File: config.mk
export PLATFORM = asap7
export DESIGN_NAME = replacement_engine
export DESIGN_NICKNAME = d
export VERILOG_FILES = /design/src/rtl/replacement_pkg.sv /design/src/rtl/replacement_engine_plru_tree.sv /design/src/rtl/replacement_engine.sv
export SDC_FILE = /design/constraint.sdc
export NUM_CORES = 1
export LEC_CHECK = 0
export ABC_AREA = 0
export ABC_CLOCK_PERIOD_IN_PS = 270
export BUFFER_PORTS_ARGS = -buffer_cell BUFx2_ASAP7_75t_R
export CAP_MARGIN = 20
export CORE_ASPECT_RATIO = 1.1
export CORE_MARGIN = 1.5
export CORE_UTILIZATION = 57
export CORNER = BC
export CTS_CLUSTER_DIAMETER = 10
export DETAILED_ROUTE_END_ITERATION = 16
export PLACE_DENSITY = 0.75
export SYNTH_ARGS = -nofsm -noshare
export SYNTH_HDL_FRONTEND = slang
export SYNTH_SLANG_ARGS = --single-unit
export TNS_END_PERCENT = 20
File: constraint.sdc
# times in ps, capacitances in fF
create_clock -name clk -period 270 [get_ports clk]
set_input_delay 27 -clock clk [delete_from_list [all_inputs] [get_ports clk]]
set_output_delay 27 -clock clk [all_outputs]
set_load 2 [all_outputs]
File: src/rtl/replacement_pkg.sv
// Shared types and constants for the cache replacement engine.
package replacement_pkg;

  typedef enum logic [1:0] {
    POL_FIFO   = 2'd0,
    POL_PLRU   = 2'd1,
    POL_RANDOM = 2'd2
  } policy_e;

  typedef enum logic {
    ST_INIT = 1'b0,
    ST_RUN  = 1'b1
  } fsm_state_e;

  localparam int LFSR_W = 16;
  // Taps x^16 + x^14 + x^13 + x^11 + 1 -> register bits 15, 13, 12, 10.
  localparam logic [LFSR_W-1:0] LFSR_TAPS = 16'hB400;

  // Fibonacci step: shift left, XOR of tapped bits enters at bit 0.
  function automatic logic [LFSR_W-1:0] lfsr_next(input logic [LFSR_W-1:0] cur);
    return {cur[LFSR_W-2:0], ^(cur & LFSR_TAPS)};
  endfunction

endpackage

File: src/rtl/replacement_engine_plru_tree.sv
// Combinational tree-PLRU helper: victim walk and touch update for one set.
// Tree bits are in heap order (node 0 = root, children 2i+1 / 2i+2);
// a 0 bit points the victim into the lower half below that node.
module plru_tree #(
  parameter int WAY_COUNT = 4
) (
  input  logic [WAY_COUNT-2:0]         tree,
  input  logic [$clog2(WAY_COUNT)-1:0] touch_way,
  output logic [$clog2(WAY_COUNT)-1:0] victim,
  output logic [WAY_COUNT-2:0]         tree_next
);

  localparam int WAY_W = $clog2(WAY_COUNT);

  logic [WAY_W-1:0] walk_node;
  logic [WAY_W-1:0] touch_node;

  // Follow the tree bits from root to leaf; each bit visited is one victim bit, MSB first.
  always_comb begin
    victim    = '0;
    walk_node = '0;
    for (int lvl = 0; lvl < WAY_W; lvl++) begin
      victim[WAY_W-1-lvl] = tree[walk_node];
      walk_node           = WAY_W'(2 * walk_node + 1 + tree[walk_node]);
    end
  end

  // Walk the touched way's path and make every node on it point away from that way.
  always_comb begin
    tree_next  = tree;
    touch_node = '0;
    for (int lvl = 0; lvl < WAY_W; lvl++) begin
      tree_next[touch_node] = ~touch_way[WAY_W-1-lvl];
      touch_node            = WAY_W'(2 * touch_node + 1 + touch_way[WAY_W-1-lvl]);
    end
  end

endmodule

File: src/rtl/replacement_engine.sv
// Per-set victim selector for set-associative caches. The policy is fixed at
// elaboration; an invalid way in the addressed set always wins over it.
// Per-set state lives in a RAM-style array cleared by a one-set-per-cycle sweep.
module replacement_engine
  import replacement_pkg::*;
#(
  parameter int          WAY_COUNT = 4,
  parameter int          SET_COUNT = 64,
  parameter policy_e     POLICY    = POL_PLRU,
  parameter logic [15:0] LFSR_SEED = 16'hACE1
) (
  input  logic                         clk,
  input  logic                         reset,
  input  logic [$clog2(SET_COUNT)-1:0] set,
  input  logic [$clog2(WAY_COUNT)-1:0] way,
  input  logic [WAY_COUNT-1:0]         valid_mask,
  input  logic                         read,
  input  logic                         written,
  input  logic                         taken,
  input  logic                         flush,
  output logic [$clog2(WAY_COUNT)-1:0] replacement_way,
  output logic                         ready
);

  localparam int WAY_W = $clog2(WAY_COUNT);
  localparam int SET_W = $clog2(SET_COUNT);

  fsm_state_e       fsm_state;
  logic [SET_W-1:0] sweep_ctr;
  logic             sweeping;
  logic             accept;
  logic             all_valid;
  logic [WAY_W-1:0] inv_way;
  logic [WAY_W-1:0] policy_way;

  assign sweeping  = (fsm_state == ST_INIT);
  // A flush in the same cycle as an event discards the event; the sweep restarts anyway.
  assign accept    = ready && !flush;
  assign all_valid = &valid_mask;

  // Sweep FSM: walk every set once after reset or flush, then accept events.
  always_ff @(posedge clk or posedge reset) begin
    if (reset) begin
      fsm_state <= ST_INIT;
      sweep_ctr <= '0;
      ready     <= 1'b0;
    end else if (flush) begin
      fsm_state <= ST_INIT;
      sweep_ctr <= '0;
      ready     <= 1'b0;
    end else if (fsm_state == ST_INIT) begin
      sweep_ctr <= sweep_ctr + 1'b1;
      if (sweep_ctr == SET_W'(SET_COUNT - 1)) begin
        fsm_state <= ST_RUN;
        ready     <= 1'b1;
      end
    end
  end

  // Lowest-index invalid way; only consulted when some way is invalid.
  always_comb begin
    inv_way = '0;
    for (int i = WAY_COUNT - 1; i >= 0; i--) begin
      if (!valid_mask[i]) inv_way = WAY_W'(i);
    end
  end

  assign replacement_way = !ready    ? '0         :
                           all_valid ? policy_way : inv_way;

  if (POLICY == POL_FIFO) begin : g_fifo
    logic [WAY_W-1:0] fifo_mem [SET_COUNT];
    logic             fifo_adv;

    // Only a fill that evicted a valid line moves the round-robin pointer.
    assign fifo_adv = accept && taken && all_valid;

    // Per-set round-robin pointer; cleared by the sweep, bumped on a policy-chosen fill.
    always_ff @(posedge clk) begin
      if (sweeping) begin
        fifo_mem[sweep_ctr] <= '0;
      end else if (fifo_adv) begin
        fifo_mem[set] <= fifo_mem[set] + 1'b1;
      end
    end

    assign policy_way = fifo_mem[set];

  end else if (POLICY == POL_PLRU) begin : g_plru
    logic [WAY_COUNT-2:0] plru_mem [SET_COUNT];
    logic [WAY_COUNT-2:0] tree_cur;
    logic [WAY_COUNT-2:0] tree_next;
    logic [WAY_W-1:0]     touch_way;
    logic                 plru_upd;

    assign tree_cur  = plru_mem[set];
    // A fill outranks a simultaneous hit: only the filled way is touched.
    assign touch_way = taken ? replacement_way : way;
    assign plru_upd  = accept && (read || written || taken);

    plru_tree #(
      .WAY_COUNT (WAY_COUNT)
    ) u_plru_tree (
      .tree      (tree_cur),
      .touch_way (touch_way),
      .victim    (policy_way),
      .tree_next (tree_next)
    );

    // Per-set PLRU tree; cleared by the sweep, updated by one touch per accepted event.
    always_ff @(posedge clk) begin
      if (sweeping) begin
        plru_mem[sweep_ctr] <= '0;
      end else if (plru_upd) begin
        plru_mem[set] <= tree_next;
      end
    end

  end else begin : g_random
    logic [LFSR_W-1:0] lfsr;

    // Single shared LFSR; restarts only on reset, steps on every accepted fill.
    always_ff @(posedge clk or posedge reset) begin
      if (reset) begin
        lfsr <= LFSR_SEED;
      end else if (accept && taken) begin
        lfsr <= lfsr_next(lfsr);
      end
    end

    assign policy_way = lfsr[WAY_W-1:0];
  end

endmodule
Yosys cells after proc, flatten, opt, wreduce, memory -nomap -nowiden
Memories as Yosys holds them, arrays and structs flattened.
Cells that the tools add are included.
{ "word_totals": {"out_inout_bits": 3, "inputBits": 18, "ramBits": 192, "regBits": 8, "n_memories": 1, "wordCells": 51} }
{ "op_classes": {"eq_ne": 2, "order_cmp": 3, "add_sub_neg": 3, "n_mux": 27, "bitwise": 2, "reduce_logical": 10} }
{ "memory_table": {"columns": ["name", "depth", "word_bits", "rd", "rd_ports_with_merged_regs", "write_ports", "line", "text"], "rows": [
  ["g_plru.plru_mem", 64, 3, 1, 0, 1, "replacement_engine.sv:90", "logic [WAY_COUNT-2:0] plru_mem [SET_COUNT];"]
]} }
{ "op_table": {"columns": ["cell", "count"], "rows": [
  ["2-to-1 mux 6 bit", 3],
  ["2-to-1 mux 2 bit", 7],
  ["2-to-1 mux 1 bit", 13],
  ["adder 6 x 1 -> 6 bit, second input constant", 1],
  ["equality test 6 bit, second input constant", 1],
  ["less-than comparator 2 x 3 -> 1 bit, second input constant", 2],
  ["adder 1 x 1 -> 2 bit, first input constant", 2],
  ["AND reduction 4 bit", 1],
  ["bitwise mux 3 bit", 1],
  ["logical AND 1 bit", 3],
  ["2-to-1 mux 3 bit", 1],
  ["OR reduction 3 bit", 1],
  ["binary-select mux 1 bit (select 2 bit)", 1],
  ["demux 1 bit (select 2 bit)", 1],
  [">= comparator 2 x 1 -> 1 bit, second input constant", 1],
  ["logical OR 1 bit", 2],
  ["inequality test 2 bit, second input constant", 1],
  ["NOT 1 bit", 2],
  ["AND reduction 2 bit", 1],
  ["nonzero test 2 bit", 1],
  ["logical NOT 1 bit", 1]
]} }

Longest topological paths before layout
{ "logic_depth": {"word_depth": 14, "depth_mapped": 13, "mapped_depth_nobuf": 9} }

By module
A second synthesis with hierarchy kept.
{ "hier_totals": {"hier_cells": 1155, "area_unflattened_um2": 145.392} }
{ "modules_own_cells": {"columns": ["module", "n_inst", "area_per_inst_um2", "cells_each", "seq_area_each_um2"], "rows": [
  ["replacement_engine", 1, 144.575, 1146, 59.020],
  ["plru_tree", 1, 0.816, 9, 0.000]
]} }

Worst setup path before layout
Ideal clock, no wire load.
{ "synth_path": {"path_kind": "register to register", "start": "register fsm_state", "end": "memory g_plru.plru_mem[9][1] (netlist name)", "setup_time_ps": 15.0, "path_stages_with_launch": 10, "slack_ps": -14.2, "t_arrival_ps": 269.2, "path_buffers": 2, "synth_period_minus_slack_ps": 284.2, "required_ps": 255.0, "path_cell_list": "DFFASRHQNx1 NOR3x1 AND2x2 BUFx2 OA21x2 AND3x1 BUFx2 AND3x1 AND2x2 AO21x2"} }
{ "synth_via": {"elab_chain_len": 4, "word_cells_on_any_way": 7, "cone_classes": "mux: 6; reduce/logical: 1"} }
{ "synth_rtl": {"columns": ["item", "line", "text"], "rows": [
  ["start: declaration", "replacement_engine.sv:28", "fsm_state_e fsm_state;"],
  ["start signal: assignment", "replacement_engine.sv:44", "fsm_state <= ST_INIT;"],
  ["start signal: assignment", "replacement_engine.sv:48", "fsm_state <= ST_INIT;"],
  ["start signal: assignment", "replacement_engine.sv:54", "fsm_state <= ST_RUN;"],
  ["2-to-1 mux 1 bit", "replacement_engine.sv:112", "if (sweeping) begin"],
  ["2-to-1 mux 1 bit (implied by the code)", "replacement_engine.sv:115", "plru_mem[set] <= tree_next;"],
  ["OR reduction 3 bit (no line)", null, null],
  ["2-to-1 mux 3 bit (no line), or another cell as far along", null, null],
  ["end: declaration", "replacement_engine.sv:90", null]
]} }
Parallel ways exist; a longest one is shown, timed or not.

Final worst setup path
{ "layout_path": {"start": "memory g_plru.plru_mem[15][1] (netlist name)", "end": "output replacement_way[0]"} }
{ "layout_via": {"elab_chain_len": 5} }
{ "layout_rtl": {"columns": ["item", "line", "text"], "rows": [
  ["memory read (64 x 3 bit)", null, null],
  ["binary-select mux 1 bit (select 2 bit)", "replacement_engine_plru_tree.sv:23", "victim[WAY_W-1-lvl] = tree[walk_node];"],
  ["2-to-1 mux 1 bit (implied by the code)", "replacement_engine_plru_tree.sv:23", null],
  ["2-to-1 mux 2 bit", "replacement_engine.sv:69", "all_valid ? policy_way : inv_way;"],
  ["2-to-1 mux 2 bit", "replacement_engine.sv:68", "assign replacement_way = !ready ? '0 :"],
  ["end: declaration", "replacement_engine.sv:21", "output logic [$clog2(WAY_COUNT)-1:0] replacement_way,"]
]} }
Every way passes these cells. The select of a mux whose other input is x is not followed.

==> impl_metrics.toml <==
[status]
outcome = "finished with violations"
failed_checks = "negative setup slack"

[power_and_ir_drop]
p_leak_nw = 152
peakVddDrop_uv = 5590
powerDensity_nw_per_um2 = 12400
finalPower_mw = 2.49
p_comb_share_pct = 15.7
p_clk_share_pct = 38.7
p_switching_mw = 0.715
power_frac_seq_pct = 45.6
p_sw_share_pct = 28.7
p_int_mw = 1.77

[placement]
gp_congestion = 0.607
hpwl_um = 2910
port_buffers = 20
post_dp_cell_area_um2 = 183

[yosys]
syn_inst = 1471
syn_area_per_cell_um2 = 0.119
async_flop_share_pct = 4.00
netlist_area_um2 = 175
synth.distinct_cells = 34
ys_seq_area_share_pct = 33.8
synth.ff_latch_count = 200
ys.flop_type = "DFFHQNx1"
yosysWarnings = 1

[finish]
final_util_pct = 66.5
fin_nets = 1614
final_area_um2 = 200
drive_gt1_share_pct = 39.8
final_cell_mix = "DFFHQNx1 (192), NAND2x1 (185), INVx1 (180)"
diodes = 0
layout_commonest_cell = "DFFHQNx1"
area_growth_pct = 14.6

[critical_path]
cp_slowest_stage_delay_ps = 44
r2r_cells = 13
worstPathCellList = "NAND2x1, OA211x2, AO21x1, OR4x1, OA211x2, AO33x2, BUFx6f, NOR2x2, OA21x2, NOR2x1, BUFx3"
worstPathArrival_ps = 305
critPathMostFrequentCell = "OA211x2"
path_max_fanout = 2
cp-end-kind = "output port"
path_class = "register to output port"
reg2reg_slack_ps = -45
crit_buf_inv = 2
cp_slowest_cell = "DFFHQNx1"
critPathRequiredTime_ps = 243
critPathLaunchType = "register"
r2r_start = "g_plru.plru_mem[1][0]$_DFFE_PP_"
critPathTopFamily = "compound AO/OA/AOI/OAI gates"
reg2reg_to = "g_plru.plru_mem[39][1]$_DFFE_PP_"

[floorplanning]
die_area_um2 = 420
io_pins = 21
start_util_pct = 58.0
die_h_um = 21.4
placementRows = 67
die_w_um = 19.7
core_um2 = 301

[global_routing]
grt_pass1_wl_um = 6630
grt_pass1_vias = 12500
grt_usage_pct = 12.4
grt_max_degree = 45
grt_overflow = 0

[route]
vias = 14500
final_antenna_net_count = 0
wl_per_cell_um = 2.62
wl_m3_um = 2320
wl_m4_um = 727
dr.pass1.iters = 4
wl_m2_um = 1430
drt_iter0_drc = 367
routed_wl_um = 4570
vias_per_cell = 8.32
drc = 0

[clock_network]
cts_sinks = 200
htreeDepth = 4
clk_pin_slew_ps = 17
root_buffer = "BUFx4"
cts_tree = "done"
clock_latency_ps = 69
clock_path_buffers = 2
cts_made_buffers = 17

[hold_path]
hold_path.class = "primary input to register"
hold_start = "flush"
whs_path_depth = 5
whs_endpoint = "sweep_ctr[5]$_DFFE_PP0P_"

[sta]
setup_ws_ps = -61.7
rsz0062_at_grt = "yes"
setup_viol = 194
hold_ws_ps = 5.44
max_slew_margin_pct = 76.8
fin_crit_sh_pct = 123
slew_violations = 0
setup_tns_ps = -6268
final.setup_skew_ps = 6.78
tightest_slew_ps = 74.2
finalCriticalPeriod_ps = 332
fmax_ghz = 3.01
hold_viol = 0

[run]
drv_cap = 0
[logic make-up (layout without fill, tap and decap cells)]
family,count (synthesis),count (layout),synth area share [%]
simple gates,486,486,24.9
compound gates,485,487,29.6
buf+inv,298,427,11.6
flops,200,200,33.8
other cells,1,8,0.0251
xor+xnor,1,1,0.0919
[metal layers]
metal	track usage, %	part of all wire, %	up-vias
M7	0	0	-
M6	0	0	0
M5	2.77	1.9	0
M4	3.01	16	74
M3	25.7	51	1269
M2	28.4	31	7798
M1	-	-	5365
[Yosys cell counts (2+ instances only)]
cell type,instances,area (µm²)
AND2x2,123,10.8
AND2x4,4,0.583
AND3x1,77,6.74
AND4x1,3,0.306
AO21x1,91,7.96
AO21x2,110,11.2
AO32x1,131,15.3
AOI21x1,2,0.233
BUFx12f,15,3.94
BUFx2,69,5.03
BUFx3,20,1.75
BUFx4f,5,0.583
BUFx6f,6,0.875
DFFASRHQNx1,8,3.03
DFFHQNx1,192,56.0
INVx1,181,7.92
INVx3,2,0.146
NAND2x1,185,16.2
NOR2x1,48,4.20
OA211x2,85,9.91
OA21x2,55,5.61
OAI21x1,8,0.933
OR2x2,4,0.350
OR3x1,14,1.22
OR4x1,20,2.04
OR5x1,5,0.583
[area by class of cell]
cell class                 count  area, µm²
clock buffer                  19       4.04
clock inverter                13       2.35
fill                        1505        101
inverter                     183       8.09
multi-input combinational    974       96.4
sequential                   200       59.0
tap                          134       3.91
tie                            8      0.350
timing repair buffer         212       25.8
[repair_timing]
| item | in CTS | in global routing |
|---|---|---|
| hold endpoints to repair | 16 | 0 |
| hold buffers | 8 | 0 |
| resized for setup | 36 | 63 |
| setup buffers | 13 | 15 |
| endpoints found under the setup margin | 135 | 193 |
| gates cloned | 12 | 17 |
| pin swaps | 8 | 10 |
[worst max-delay path by stage]
stage / start / endpoint / slack, ps / depth (start not counted)
6_report: g_plru.plru_mem[15][1]$_DFFE_PP_ / replacement_way[0] / -62 / 11
5_1_grt: g_plru.plru_mem[15][1]$_DFFE_PP_ / replacement_way[0] / -72 / 11
4_1_cts: g_plru.plru_mem[15][1]$_DFFE_PP_ / replacement_way[0] / -61 / 11
3_5_place_dp: set[0] / g_plru.plru_mem[45][1]$_DFFE_PP_ / -52 / 12
3_3_place_gp: set[0] / g_plru.plru_mem[47][1]$_DFFE_PP_ / -48 / 12
2_1_floorplan: set[2] / g_plru.plru_mem[42][1]$_DFFE_PP_ / -2 / 12
[per-stage QoR]
step	worst slack, ps	cells
floorplan	-2.41	1478
global placement	-48.0	1648
detailed placement	-51.7	1648
CTS	-61.1	1713
global route	-71.8	1743
finish	-61.7	1743
[tightest hold or removal path, cell delays in order]
cell and delay, ps:
BUFx2 10, BUFx2 12, BUFx2 13, BUFx2 15, NOR2x1 9
[registers in the layout (all words and copies together) (netlist names)]
signal / count
fsm_state: 1
g_plru.plru_mem: 192
ready: 1
sweep_ctr: 6
[power groups by stage]
| stage | registers [mW] | logic, mW | clock network (mW) |
|---|---|---|---|
| floorplan | 1.17 | 0.263 | 0 |
| global placement | 1.17 | 0.318 | 0 |
| detailed placement | 1.17 | 0.320 | 0 |
| CTS | 1.14 | 0.353 | 0.960 |
| global route | 1.13 | 0.399 | 0.991 |
| finish | 1.13 | 0.391 | 0.964 |
(Power assumes the default switching activity.)
